File: config.mk
export PLATFORM = asap7
export DESIGN_NAME = mem_arbiter_flat
export DESIGN_NICKNAME = d
export VERILOG_FILES = /design/src/rtl/mem_arbiter_if.sv /design/src/rtl/mem_arbiter.sv /design/src/flat_wrapper.sv
export SDC_FILE = /design/constraint.sdc
export NUM_CORES = 2
export LEC_CHECK = 0
export BUFFER_PORTS_ARGS = -buffer_cell BUFx2_ASAP7_75t_R
export CORE_AREA = 0.5 0.5 56.1 56.3
export CORNER = BC
export DETAILED_ROUTE_END_ITERATION = 10
export DIE_AREA = 0 0 56.6 56.8
export HOLD_SLACK_MARGIN = 2.0
export SYNTH_ARGS = -nofsm -noshare
export SYNTH_HDL_FRONTEND = slang
export SYNTH_SLANG_ARGS = --single-unit
File: constraint.sdc
# times in ps, capacitances in fF
create_clock -name clk_i -period 270 [get_ports clk_i]
set_clock_uncertainty 10 [all_clocks]
set_input_delay 0 -clock clk_i [delete_from_list [all_inputs] [get_ports clk_i]]
set_output_delay 0 -clock clk_i [all_outputs]
set_load 5 [all_outputs]
File: src/rtl/mem_arbiter_if.sv
// rtl/mem_arbiter_if.sv - cache-side and memory-side bus bundle for mem_arbiter
interface mem_arbiter_if #(
    parameter int ADDR_W = 32,
    parameter int DATA_W = 256
);
    logic              p0_enable_i;
    logic              p0_write_i;
    logic [ADDR_W-1:0] p0_addr_i;
    logic [DATA_W-1:0] p0_data_i;
    logic [DATA_W-1:0] p0_data_o;
    logic              p0_ack_o;

    logic              p1_enable_i;
    logic              p1_write_i;
    logic [ADDR_W-1:0] p1_addr_i;
    logic [DATA_W-1:0] p1_data_i;
    logic [DATA_W-1:0] p1_data_o;
    logic              p1_ack_o;

    logic              mem_enable_o;
    logic              mem_write_o;
    logic [ADDR_W-1:0] mem_addr_o;
    logic [DATA_W-1:0] mem_data_o;
    logic [DATA_W-1:0] mem_data_i;
    logic              mem_ack_i;

    modport slave (
        input  p0_enable_i, p0_write_i, p0_addr_i, p0_data_i,
        output p0_data_o, p0_ack_o,
        input  p1_enable_i, p1_write_i, p1_addr_i, p1_data_i,
        output p1_data_o, p1_ack_o,
        output mem_enable_o, mem_write_o, mem_addr_o, mem_data_o,
        input  mem_data_i, mem_ack_i
    );

    modport master (
        output p0_enable_i, p0_write_i, p0_addr_i, p0_data_i,
        input  p0_data_o, p0_ack_o,
        output p1_enable_i, p1_write_i, p1_addr_i, p1_data_i,
        input  p1_data_o, p1_ack_o,
        input  mem_enable_o, mem_write_o, mem_addr_o, mem_data_o,
        output mem_data_i, mem_ack_i
    );
endinterface

File: src/rtl/mem_arbiter.sv
// rtl/mem_arbiter.sv - round-robin two-port line arbiter for a shared data memory
module mem_arbiter #(
    parameter int ADDR_W  = 32,
    parameter int DATA_W  = 256,
    parameter int TIMEOUT = 1023
) (
    input  logic          clk_i,
    input  logic          rst_i,
    mem_arbiter_if.slave  bus,
    output logic          grant_o,
    output logic          busy_o,
    output logic          err_o
);
    localparam int CNT_W = $clog2(TIMEOUT + 1);

    typedef enum logic [1:0] {IDLE, BUSY, RELEASE} state_t;

    state_t            state_q, state_d;
    logic [CNT_W-1:0]  cnt_q, cnt_d;
    logic              last_grant_q, last_grant_d;
    logic              grant_q, grant_d;
    logic              busy_q, busy_d;
    logic              err_q, err_d;
    logic              mem_enable_q, mem_enable_d;
    logic              mem_write_q, mem_write_d;
    logic [ADDR_W-1:0] mem_addr_q, mem_addr_d;
    logic [DATA_W-1:0] mem_data_q, mem_data_d;
    logic [DATA_W-1:0] p0_data_q, p0_data_d;
    logic [DATA_W-1:0] p1_data_q, p1_data_d;
    logic              p0_ack_q, p0_ack_d;
    logic              p1_ack_q, p1_ack_d;
    logic              winner;

    always_ff @(posedge clk_i) begin
        if (rst_i) begin
            state_q      <= IDLE;
            cnt_q        <= '0;
            last_grant_q <= 1'b1;
            grant_q      <= 1'b0;
            busy_q       <= 1'b0;
            err_q        <= 1'b0;
            mem_enable_q <= 1'b0;
            mem_write_q  <= 1'b0;
            mem_addr_q   <= '0;
            mem_data_q   <= '0;
            p0_data_q    <= '0;
            p1_data_q    <= '0;
            p0_ack_q     <= 1'b0;
            p1_ack_q     <= 1'b0;
        end else begin
            state_q      <= state_d;
            cnt_q        <= cnt_d;
            last_grant_q <= last_grant_d;
            grant_q      <= grant_d;
            busy_q       <= busy_d;
            err_q        <= err_d;
            mem_enable_q <= mem_enable_d;
            mem_write_q  <= mem_write_d;
            mem_addr_q   <= mem_addr_d;
            mem_data_q   <= mem_data_d;
            p0_data_q    <= p0_data_d;
            p1_data_q    <= p1_data_d;
            p0_ack_q     <= p0_ack_d;
            p1_ack_q     <= p1_ack_d;
        end
    end

    always_comb begin
        state_d      = state_q;
        cnt_d        = cnt_q;
        last_grant_d = last_grant_q;
        grant_d      = grant_q;
        err_d        = err_q;
        mem_enable_d = mem_enable_q;
        mem_write_d  = mem_write_q;
        mem_addr_d   = mem_addr_q;
        mem_data_d   = mem_data_q;
        p0_data_d    = p0_data_q;
        p1_data_d    = p1_data_q;
        p0_ack_d     = p0_ack_q;
        p1_ack_d     = p1_ack_q;
        winner       = 1'b0;

        case (state_q)
            IDLE: begin
                if (bus.p0_enable_i || bus.p1_enable_i) begin
                    // On contention the port that did not win last time goes first.
                    winner       = (bus.p0_enable_i && bus.p1_enable_i) ? ~last_grant_q
                                                                        : bus.p1_enable_i;
                    mem_addr_d   = winner ? bus.p1_addr_i  : bus.p0_addr_i;
                    mem_data_d   = winner ? bus.p1_data_i  : bus.p0_data_i;
                    mem_write_d  = winner ? bus.p1_write_i : bus.p0_write_i;
                    mem_enable_d = 1'b1;
                    grant_d      = winner;
                    last_grant_d = winner;
                    cnt_d        = '0;
                    state_d      = BUSY;
                end
            end
            BUSY: begin
                cnt_d = cnt_q + CNT_W'(1);
                if (bus.mem_ack_i) begin
                    if (!mem_write_q) begin
                        if (grant_q) p1_data_d = bus.mem_data_i;
                        else         p0_data_d = bus.mem_data_i;
                    end
                    p0_ack_d     = ~grant_q;
                    p1_ack_d     = grant_q;
                    mem_enable_d = 1'b0;
                    mem_write_d  = 1'b0;
                    state_d      = RELEASE;
                end else if (cnt_q == CNT_W'(TIMEOUT - 1)) begin
                    // Abort: requester still gets its ack so it never hangs; err_o records it.
                    err_d        = 1'b1;
                    p0_ack_d     = ~grant_q;
                    p1_ack_d     = grant_q;
                    mem_enable_d = 1'b0;
                    mem_write_d  = 1'b0;
                    state_d      = RELEASE;
                end
            end
            RELEASE: begin
                p0_ack_d = 1'b0;
                p1_ack_d = 1'b0;
                state_d  = IDLE;
            end
            default: state_d = IDLE;
        endcase

        busy_d = (state_d != IDLE);
    end

    assign bus.mem_enable_o = mem_enable_q;
    assign bus.mem_write_o  = mem_write_q;
    assign bus.mem_addr_o   = mem_addr_q;
    assign bus.mem_data_o   = mem_data_q;
    assign bus.p0_data_o    = p0_data_q;
    assign bus.p1_data_o    = p1_data_q;
    assign bus.p0_ack_o     = p0_ack_q;
    assign bus.p1_ack_o     = p1_ack_q;
    assign grant_o          = grant_q;
    assign busy_o           = busy_q;
    assign err_o            = err_q;
endmodule

File: src/flat_wrapper.sv
// flat-port wrapper written by rule: the top's interface ports become plain ports
module mem_arbiter_flat 
#(
    parameter int ADDR_W  = 32,
    parameter int DATA_W  = 256,
    parameter int TIMEOUT = 1023
)
  (clk_i, rst_i, grant_o, busy_o, err_o, bus_p0_enable_i, bus_p0_write_i, bus_p0_addr_i, bus_p0_data_i, bus_p0_data_o, bus_p0_ack_o, bus_p1_enable_i, bus_p1_write_i, bus_p1_addr_i, bus_p1_data_i, bus_p1_data_o, bus_p1_ack_o, bus_mem_enable_o, bus_mem_write_o, bus_mem_addr_o, bus_mem_data_o, bus_mem_data_i, bus_mem_ack_i);
  mem_arbiter_if #(.ADDR_W(ADDR_W), .DATA_W(DATA_W)) bus_i ();
  input  logic clk_i;
  input  logic rst_i;
  output logic grant_o;
  output logic busy_o;
  output logic err_o;
  input wire logic [$bits(bus_i.p0_enable_i)-1:0] bus_p0_enable_i;
  input wire logic [$bits(bus_i.p0_write_i)-1:0] bus_p0_write_i;
  input wire logic [$bits(bus_i.p0_addr_i)-1:0] bus_p0_addr_i;
  input wire logic [$bits(bus_i.p0_data_i)-1:0] bus_p0_data_i;
  output wire logic [$bits(bus_i.p0_data_o)-1:0] bus_p0_data_o;
  output wire logic [$bits(bus_i.p0_ack_o)-1:0] bus_p0_ack_o;
  input wire logic [$bits(bus_i.p1_enable_i)-1:0] bus_p1_enable_i;
  input wire logic [$bits(bus_i.p1_write_i)-1:0] bus_p1_write_i;
  input wire logic [$bits(bus_i.p1_addr_i)-1:0] bus_p1_addr_i;
  input wire logic [$bits(bus_i.p1_data_i)-1:0] bus_p1_data_i;
  output wire logic [$bits(bus_i.p1_data_o)-1:0] bus_p1_data_o;
  output wire logic [$bits(bus_i.p1_ack_o)-1:0] bus_p1_ack_o;
  output wire logic [$bits(bus_i.mem_enable_o)-1:0] bus_mem_enable_o;
  output wire logic [$bits(bus_i.mem_write_o)-1:0] bus_mem_write_o;
  output wire logic [$bits(bus_i.mem_addr_o)-1:0] bus_mem_addr_o;
  output wire logic [$bits(bus_i.mem_data_o)-1:0] bus_mem_data_o;
  input wire logic [$bits(bus_i.mem_data_i)-1:0] bus_mem_data_i;
  input wire logic [$bits(bus_i.mem_ack_i)-1:0] bus_mem_ack_i;
  assign bus_i.p0_enable_i = bus_p0_enable_i;
  assign bus_i.p0_write_i = bus_p0_write_i;
  assign bus_i.p0_addr_i = bus_p0_addr_i;
  assign bus_i.p0_data_i = bus_p0_data_i;
  assign bus_p0_data_o = bus_i.p0_data_o;
  assign bus_p0_ack_o = bus_i.p0_ack_o;
  assign bus_i.p1_enable_i = bus_p1_enable_i;
  assign bus_i.p1_write_i = bus_p1_write_i;
  assign bus_i.p1_addr_i = bus_p1_addr_i;
  assign bus_i.p1_data_i = bus_p1_data_i;
  assign bus_p1_data_o = bus_i.p1_data_o;
  assign bus_p1_ack_o = bus_i.p1_ack_o;
  assign bus_mem_enable_o = bus_i.mem_enable_o;
  assign bus_mem_write_o = bus_i.mem_write_o;
  assign bus_mem_addr_o = bus_i.mem_addr_o;
  assign bus_mem_data_o = bus_i.mem_data_o;
  assign bus_i.mem_data_i = bus_mem_data_i;
  assign bus_i.mem_ack_i = bus_mem_ack_i;
  mem_arbiter #(.ADDR_W(ADDR_W), .DATA_W(DATA_W), .TIMEOUT(TIMEOUT)) u_core (.clk_i(clk_i), .rst_i(rst_i), .bus(bus_i), .grant_o(grant_o), .busy_o(busy_o), .err_o(err_o));
endmodule
File: asap7_excerpts/config.mk
# From asap7/config.mk (excerpt)
# The design's config.mk overrides what is set with ?=.
export DONT_USE_CELLS          = *x1p*_ASAP7* *xp*_ASAP7*
export DONT_USE_CELLS          += SDF* ICG*
export MIN_ROUTING_LAYER       ?= M2
export MIN_CLK_ROUTING_LAYER   ?= M4
export MAX_ROUTING_LAYER       ?= M7
File: asap7_excerpts/tech.lef
# From asap7/lef/asap7_tech_1x_201209.lef (excerpt)
LAYER M2
  TYPE ROUTING ;
  DIRECTION HORIZONTAL ;
  WIDTH 0.018 ;
  PITCH 0.045 0.036 ;
END M2
LAYER M3
  TYPE ROUTING ;
  DIRECTION VERTICAL ;
  PITCH 0.036 ;
  WIDTH 0.018 ;
END M3
LAYER M4
  TYPE ROUTING ;
  DIRECTION HORIZONTAL ;
  PITCH 0.048 ;
  WIDTH 0.024 ;
END M4
LAYER M5
  TYPE ROUTING ;
  DIRECTION VERTICAL ;
  PITCH 0.048 ;
  WIDTH 0.024 ;
END M5
LAYER M6
  TYPE ROUTING ;
  DIRECTION HORIZONTAL ;
  PITCH 0.064 ;
  WIDTH 0.032 ;
END M6
LAYER M7
  TYPE ROUTING ;
  DIRECTION VERTICAL ;
  PITCH 0.064 ;
  WIDTH 0.032 ;
  TYPE ROUTING ;
  DIRECTION VERTICAL ;
END M7
# From asap7/lef/asap7sc7p5t_28_R_1x_220121a.lef (excerpt)
SITE asap7sc7p5t
  CLASS CORE ;
  SIZE 0.054 BY 0.270 ;
END asap7sc7p5t
File: asap7_excerpts/setRC.tcl
# From asap7/setRC.tcl (excerpt)
# kohm/um and fF/um, for estimates until the routed wires are extracted.
set_layer_rc -layer M2 -resistance 4.62311E-02 -capacitance 1.84542E-01
set_layer_rc -layer M3 -resistance 3.63251E-02 -capacitance 1.53955E-01
set_layer_rc -layer M4 -resistance 2.03083E-02 -capacitance 1.89434E-01
set_layer_rc -layer M5 -resistance 1.93005E-02 -capacitance 1.71593E-01
set_layer_rc -layer M6 -resistance 1.18619E-02 -capacitance 1.76146E-01
set_layer_rc -layer M7 -resistance 1.25311E-02 -capacitance 1.47030E-01
set_wire_rc -signal -resistance 3.23151E-02 -capacitance 1.73323E-01
set_wire_rc -clock -resistance 5.13971E-02 -capacitance 1.44549E-01
File: asap7_excerpts/cells.lib
/* An excerpt, not the whole library; the values are those that the flow read. It holds, for a
   selection of cell families, the type with the most instances after synthesis. It also covers part
   of the worst setup path after layout. Some of that path's arcs have their delay table, with only
   the index points near the path's slews and loads. Where several tables fit an arc's edges, the
   slowest sets its delay; tables that set no delay on this path are left out. Further tables are
   examples, with their first few index points only. Units and nominal conditions, the same in each
   file, are given once. Other cells, attributes and tables are omitted. */
/* asap7/lib/NLDM/asap7sc7p5t_AO_RVT_FF_nldm_211120.lib.gz */
library (asap7sc7p5t_AO_RVT_FF_nldm_211120) {
  delay_model : table_lookup;
  capacitive_load_unit (1,ff);
  leakage_power_unit : "1pW";
  time_unit : "1ps";
  voltage_unit : "1V";
  nom_temperature : 0;
  nom_voltage : 0.77;
  operating_conditions (PVT_0P77V_0C) {
    process : 1;
    temperature : 0;
    voltage : 0.77;
  }
  lu_table_template (delay_template_7x7_x1) {
    variable_1 : input_net_transition;
    variable_2 : total_output_net_capacitance;
  }
  cell (AO21x1_ASAP7_75t_R) {
    area : 0.08748;
    leakage_power () {
      value : 82.0151;
    }
    pin (Y) {
      direction : output;
      function : "(A1 * A2) + (B)";
      max_capacitance : 46.08;
      timing () {
        related_pin : "A1";
        timing_sense : positive_unate;
        timing_type : combinational;
        cell_fall (delay_template_7x7_x1) {
          index_1 ("160, 320");
          index_2 ("0.72, 1.44");
          values ( \
            "37.7409, 40.306", \
            "51.3679, 54.197" \
          );
        }
      }
    }
    pin (A1) {
      direction : input;
      capacitance : 0.620008;
      rise_capacitance : 0.620008;
      fall_capacitance : 0.611597;
    }
    pin (A2) {
      direction : input;
      capacitance : 0.634173;
      rise_capacitance : 0.634173;
      fall_capacitance : 0.634001;
    }
    pin (B) {
      direction : input;
      capacitance : 0.634463;
      rise_capacitance : 0.626818;
      fall_capacitance : 0.634463;
    }
  }
}
/* asap7/lib/NLDM/asap7sc7p5t_INVBUF_RVT_FF_nldm_220122.lib.gz */
library (asap7sc7p5t_INVBUF_RVT_FF_nldm_211120) {
  lu_table_template (delay_template_7x7_x1) {
    variable_1 : input_net_transition;
    variable_2 : total_output_net_capacitance;
  }
  cell (BUFx6f_ASAP7_75t_R) {
    area : 0.1458;
    pin (Y) {
      direction : output;
      function : "A";
      max_capacitance : 184.32;
      timing () {
        related_pin : "A";
        timing_sense : positive_unate;
        timing_type : combinational;
        cell_fall (delay_template_7x7_x1) {
          index_1 ("10, 20, 40, 80");
          index_2 ("5.76, 11.52, 23.04, 46.08, 92.16");
          values ( \
            "14.9841, 17.745, 22.5971, 31.841, 50.0699", \
            "18.0847, 20.795, 25.6444, 34.9128, 53.1437", \
            "22.59, 25.426, 30.38, 39.6808, 57.9089", \
            "28.9333, 31.9833, 37.1106, 46.4456, 64.7215" \
          );
        }
      }
    }
    pin (A) {
      direction : input;
      capacitance : 1.33316;
      rise_capacitance : 1.33316;
      fall_capacitance : 1.32962;
    }
  }
  cell (INVx1_ASAP7_75t_R) {
    area : 0.04374;
    leakage_power () {
      value : 32.6162;
    }
    pin (Y) {
      direction : output;
      function : "!A";
      max_capacitance : 46.08;
    }
    pin (A) {
      direction : input;
      capacitance : 0.683716;
      rise_capacitance : 0.683678;
      fall_capacitance : 0.683716;
    }
  }
}
/* asap7/lib/NLDM/asap7sc7p5t_OA_RVT_FF_nldm_211120.lib.gz */
library (asap7sc7p5t_OA_RVT_FF_nldm_211120) {
  lu_table_template (delay_template_7x7_x1) {
    variable_1 : input_net_transition;
    variable_2 : total_output_net_capacitance;
  }
  cell (OA211x2_ASAP7_75t_R) {
    area : 0.11664;
    leakage_power () {
      value : 109.87;
    }
    pin (Y) {
      direction : output;
      function : "(A1 * B * C) + (A2 * B * C)";
      max_capacitance : 92.16;
      timing () {
        related_pin : "B";
        timing_sense : positive_unate;
        timing_type : combinational;
        when : "(A1 * A2 * C)";
        cell_fall (delay_template_7x7_x1) {
          index_1 ("10, 20, 40");
          index_2 ("1.44, 2.88");
          values ( \
            "27.1545, 30.0301", \
            "30.2822, 33.1619", \
            "37.2423, 40.0897" \
          );
        }
      }
    }
    pin (A1) {
      direction : input;
      capacitance : 0.541166;
      rise_capacitance : 0.536639;
      fall_capacitance : 0.541166;
    }
    pin (A2) {
      direction : input;
      capacitance : 0.570419;
      rise_capacitance : 0.570067;
      fall_capacitance : 0.570419;
    }
    pin (B) {
      direction : input;
      capacitance : 0.437017;
      rise_capacitance : 0.437017;
      fall_capacitance : 0.430291;
    }
    pin (C) {
      direction : input;
      capacitance : 0.447261;
      rise_capacitance : 0.447261;
      fall_capacitance : 0.439142;
    }
  }
}
/* asap7/lib/NLDM/asap7sc7p5t_SIMPLE_RVT_FF_nldm_211120.lib.gz */
library (asap7sc7p5t_SIMPLE_RVT_FF_nldm_250407) {
  cell (AND2x2_ASAP7_75t_R) {
    area : 0.08748;
    cell_leakage_power : 91.3895;
    leakage_power () {
      value : 91.3895;
    }
    pin (Y) {
      direction : output;
      function : "(A * B)";
      max_capacitance : 92.16;
    }
    pin (A) {
      direction : input;
      capacitance : 0.565527;
      rise_capacitance : 0.565527;
      fall_capacitance : 0.554236;
    }
    pin (B) {
      direction : input;
      capacitance : 0.577011;
      rise_capacitance : 0.576139;
      fall_capacitance : 0.577011;
    }
  }
}
/* asap7/lib/NLDM/asap7sc7p5t_SEQ_RVT_FF_nldm_220123.lib */
library (asap7sc7p5t_SEQ_RVT_FF_nldm_220123) {
  lu_table_template (delay_template_7x7) {
    variable_1 : input_net_transition;
    variable_2 : total_output_net_capacitance;
  }
  power_lut_template (passive_power_template_7x1) {
    variable_1 : input_transition_time;
  }
  cell (DFFHQNx1_ASAP7_75t_R) {
    area : 0.2916;
    leakage_power () {
      value : 150.698;
    }
    pin (QN) {
      direction : output;
      function : "IQN";
      max_capacitance : 46.08;
    }
    pin (CLK) {
      direction : input;
      capacitance : 0.52201;
      rise_capacitance : 0.517449;
      fall_capacitance : 0.52201;
      internal_power () {
        when : "(!D * !QN)";
        fall_power (passive_power_template_7x1) {
          index_1 ("5, 10, 20");
          values ( \
            "0.729938, 0.724046, 0.718802" \
          );
        }
      }
    }
    pin (D) {
      direction : input;
      capacitance : 0.62135;
      rise_capacitance : 0.62135;
      fall_capacitance : 0.619256;
    }
    ff (IQN,IQNN) {
      clocked_on : "CLK";
      next_state : "!D";
    }
  }
  cell (DFFHQNx3_ASAP7_75t_R) {
    area : 0.32076;
    pin (QN) {
      direction : output;
      function : "IQN";
      max_capacitance : 92.16;
      timing () {
        related_pin : "CLK";
        timing_sense : non_unate;
        timing_type : rising_edge;
        cell_fall (delay_template_7x7) {
          index_1 ("10, 20");
          index_2 ("1.44, 2.88, 5.76, 11.52");
          values ( \
            "47.4838, 50.7415, 56.0784, 64.429", \
            "50.23, 53.4892, 58.8273, 67.1793" \
          );
        }
      }
    }
    pin (CLK) {
      direction : input;
      capacitance : 0.522174;
      rise_capacitance : 0.518012;
      fall_capacitance : 0.522174;
    }
    pin (D) {
      direction : input;
      capacitance : 0.621641;
      rise_capacitance : 0.621641;
      fall_capacitance : 0.619516;
    }
    ff (IQN,IQNN) {
      clocked_on : "CLK";
      next_state : "!D";
    }
  }
}
# Use of the excerpt's cells after synthesis
# synth_cells_by_type
lib_cell	count	area_um2
DFFHQNx1	820	239.112
INVx1	818	35.779
OA211x2	802	93.545
AND2x2	581	50.826
AO21x1	523	45.752
BUFx6f	53	7.727
other types (19)	689	57.460
total	4286	530.202

# Worst setup path after layout, arc by arc
# Extracted parasitics: loads include the wires, and delays are computed at the effective capacitance, not at the whole load.
# layout_path_start
kind	reg2reg
launch_clk_at_ps	88.2
# layout_path_arcs
lib_cell	pins	edges	input_wire_delay_ps	in_slew_ps	fanout	load_fF	arc_delay_ps
DFFHQNx3	CLK->QN	rise->fall	0.0	15.8	2	3.78	53.7
BUFx6f	A->Y	fall->fall	0.9	24.2	4	8.92	18.7
BUFx6f	A->Y	fall->fall	5.3	20.8	4	7.80	17.4
BUFx6f	A->Y	fall->fall	4.5	18.3	79	66.74	19.3
AO21x1	A1->Y	fall->fall	90.9	286.4	1	0.58	48.0
OA211x2	B->Y	fall->fall	0.1	11.5	1	0.65	26.0
# layout_capture
t_arrival_ps	373.2
required_ps	340.1
path_slack_ps	-33.1

==> flow_summary_export.csv <==
group,metric,value,unit
critical_path,crit_chain,"BUFx6f > BUFx6f > BUFx6f > AO21x1 > OA211x2",
sta,hold_viol_final,277,
yosys,synth.area.top_cells,"DFFHQNx1, OA211x2, AND2x2",
sta,period_share,112,%
final_layout,fillerInstances,12300,
final_layout,layout_common_cells,"BUFx2, DFFHQNx1, INVx1",
route,wl,32.3,mm
critical_path,crit_cells,5,
die,ios,1646,
global_routing,grt_max_degree,123,
power,powerDensity,15900,nW/um2
yosys,synth_top_area_share,45.1,%
final_layout,finalNetCount,9411,
yosys,syn-cell-area,530,um2
sta,relSlewSlack,5.95,%
cts,clkTransAtPathRegs,16,ps
sta,rsz0062_at_grt,"true",
final_layout,regArea,239,um2
final_layout,area_delta_synth_final,67.6,%
yosys,synth_seq_cells,820,
final_layout,fin_area,889,um2
yosys,synth_warnings,1,
die,fp.dieW,56.6,um
critical_path,path_delay_family,"compound AO/OA/AOI/OAI gates",
critical_path,r2r-end,"u_core.bus.p0_data_o[247]$_SDFFE_PP0P_",
critical_path,cpPeakStageDelay,54,ps
placement,dpl_cell_area,652,um2
cts,cts_buffer_depth,3,
critical_path,cp_data_arrival_time,373,ps
cts,cts_sinks,820,
cts,cts_tree,"built",
yosys,synth_top_cell_by_area,"DFFHQNx1",
critical_path,regToRegStartpoint,"u_core.grant_o$_SDFFE_PP0P_",
route,drt-pass1-iter-count,4,
route,dr.first_iter.drc_count,1700,
sta,timing.final.ws_setup,-33.1,ps
die,die_h,56.8,um
min_path,min_path_type,"in2reg",
critical_path,critPathKind,"reg2reg",
cts,h-tree-depth,2,
critical_path,endpoint_kind,"flip-flop",
sta,fin_hold_ws,-49.0,ps
critical_path,worstPathMaxFanout,79,
die,rows,206,
global_routing,grt_overflow,0,
placement,dp_hpwl,24.0,mm
critical_path,crit_path_start_kind,"flip-flop",
sta,final_max_slew_viol_count,0,
critical_path,r2r_slack,-33,ps
sta,setup_tns,-1320,ps
route,routed_via_density,6.98,
global_routing,grt_first_pass_wirelength,39.0,mm
min_path,hold_start,"bus_p1_data_i[224]",
yosys,synth.avg_cell_area,0.124,um2
die,start_util,17.2,%
sta,fmax,3300,MHz
final_layout,fin_util,28.8,%
yosys,syn_inst,4286,
sta,setup_viol,70,
power,ir_drop,0.00769,V
yosys,synth_cell_types,25,
status,outcome,"finished with violations",
cts,clk-insertion-delay-late,88,ps
yosys,syn_nets,5125,
critical_path,cp_slowest_cell,"DFFHQNx3",
critical_path,path_buf_inv,3,
status,violations,"negative hold slack, negative setup slack",
route,via_count,64400,
sta,worst_pin_slew,301,ps
global_routing,grt_usage,10.7,%
die,dieArea,3210,um2
final_layout,instances_no_fill,9230,
min_path,hold_path_depth,4,
min_path,hold_end,"u_core.bus.mem_data_o[224]$_SDFFE_PP0P_",
placement,io_buffers,1645,
final_layout,layout_commonest_cell,"BUFx2",
sta,fin_crit,303,ps
global_routing,grt_pass1_vias,49800,
route,final_antenna_net_count,0,
final_layout,final_layout_size_suffix_gt1_share,71.1,%
final_layout,antenna_cells,0,
yosys,yosysSeqAreaShare,45.1,%
die,core-area,3090,um2
route,drcViolationCount,0,
critical_path,required,340,ps
flow_run,cap_violations,0,
power,power,14200,uW
cts,cts-root-buf,"BUFx16f",
route,wl_per_cell,3.50,um
final_layout,multiInputGateArea,222,um2
cts,numCtsBuffers,46,
placement,dp.cells,6309,
critical_path,worstRegToRegCells,5,
critical_path,critPathLaunch,"u_core.grant_o$_SDFFE_PP0P_",
critical_path,cp_common_cell,"BUFx6f",
power,p_leak,0.602,uW
placement,gp_congestion,0.692,
## cells in the mapped netlist (all sizes together)
cell and count:
NAND2 14, OR2 1, OA21 10, OR5 1, AOI211 1, AND2 582
AND3 2, AO21 523, NOR2 4, OR4 4, OA211 802, OAI21 3
NAND3 1, OR3 297, INV 819, DFFHQN 820, AOI21 10, BUF 391
AOI221 1
## worst reg2reg max path, stage by stage (launching register included)
cell and delay, ps:
DFFHQNx3 54, BUFx6f 20, BUFx6f 23, BUFx6f 24, AO21x1 139, OA211x2 26
## where the power goes
part | internal (uW) | switching (uW) | total, uW
Sequential | 5060 | 102 | 5170
Clock | 2750 | 1910 | 4660
Combinational | 2150 | 2180 | 4320
## registers in the layout, indices dropped and copies added, names as in the netlist, 2 cells and up
register               flops
u_core.bus.p0_data_o     256
u_core.bus.p1_data_o     256
u_core.cnt_q              10
u_core.state_q             2
u_core.bus.mem_addr_o     32
u_core.bus.mem_data_o    256
## metrics by stage
| stage | setup slack (ps) | hold slack, ps |
|---|---|---|
| final | -33.1 | -49.0 |
| after global routing | -15.0 | -53.3 |
| after CTS | 0.0917 | -83.5 |
| after detailed placement | -0.864 | 13.6 |
| after global placement | -3.27 | 13.6 |
| after floorplan | 53.1 | -3.03 |
## per-layer routing
metal / up-vias / routed length, um / global-route usage, %
M3: 7005 / 14300 / 19.8
M2: 33000 / 8830 / 18.8
M6: 30 / 172 / 0.576
M5: 54 / 3100 / 5.85
M4: 1535 / 5870 / 8.04
M1: 22700 / - / -
M7: - / 65 / 0
## cell type report
class | count | share of cell area, %
inverters | 819 | 4.04
clock inverters | 19 | 0.500
flip-flops and latches | 820 | 26.9
repair buffers | 4629 | 38.8
well taps | 620 | 2.03
clock buffers | 67 | 2.70
multi-input cells | 2256 | 25.0
## how the worst max path moves through the flow
stage,to
floorplan,u_core.bus.p0_data_o[184]$_SDFFE_PP0P_
global placement,u_core.bus.p1_data_o[36]$_SDFFE_PP0P_
detailed placement,u_core.bus.p1_data_o[235]$_SDFFE_PP0P_
CTS,u_core.bus.p1_data_o[221]$_SDFFE_PP0P_
global route,u_core.bus.p0_data_o[235]$_SDFFE_PP0P_
finish,u_core.bus.p0_data_o[247]$_SDFFE_PP0P_
## kinds of logic (layout without fill, tap and decap cells)
| kind of cell | count (synthesis) | after routing | share of synthesized area, % |
|---|---|---|---|
| flip-flops | 820 | 820 | 45.1 |
| AO/OA/AOI/OAI | 1350 | 1350 | 26.8 |
| buffers and inverters | 1210 | 5534 | 13.1 |
| AND/OR/NAND/NOR | 906 | 906 | 15.0 |
## repair_timing
item                                     CTS  global route
resized for setup                          4            27
pin swaps                                  1            22
hold endpoints to repair                 820           702
gates cloned                               0             2
setup buffers                              2            10
endpoints found under the setup margin    43           195
hold buffers                            1281          1540
Note: power is estimated with default switching activity, not from simulation.
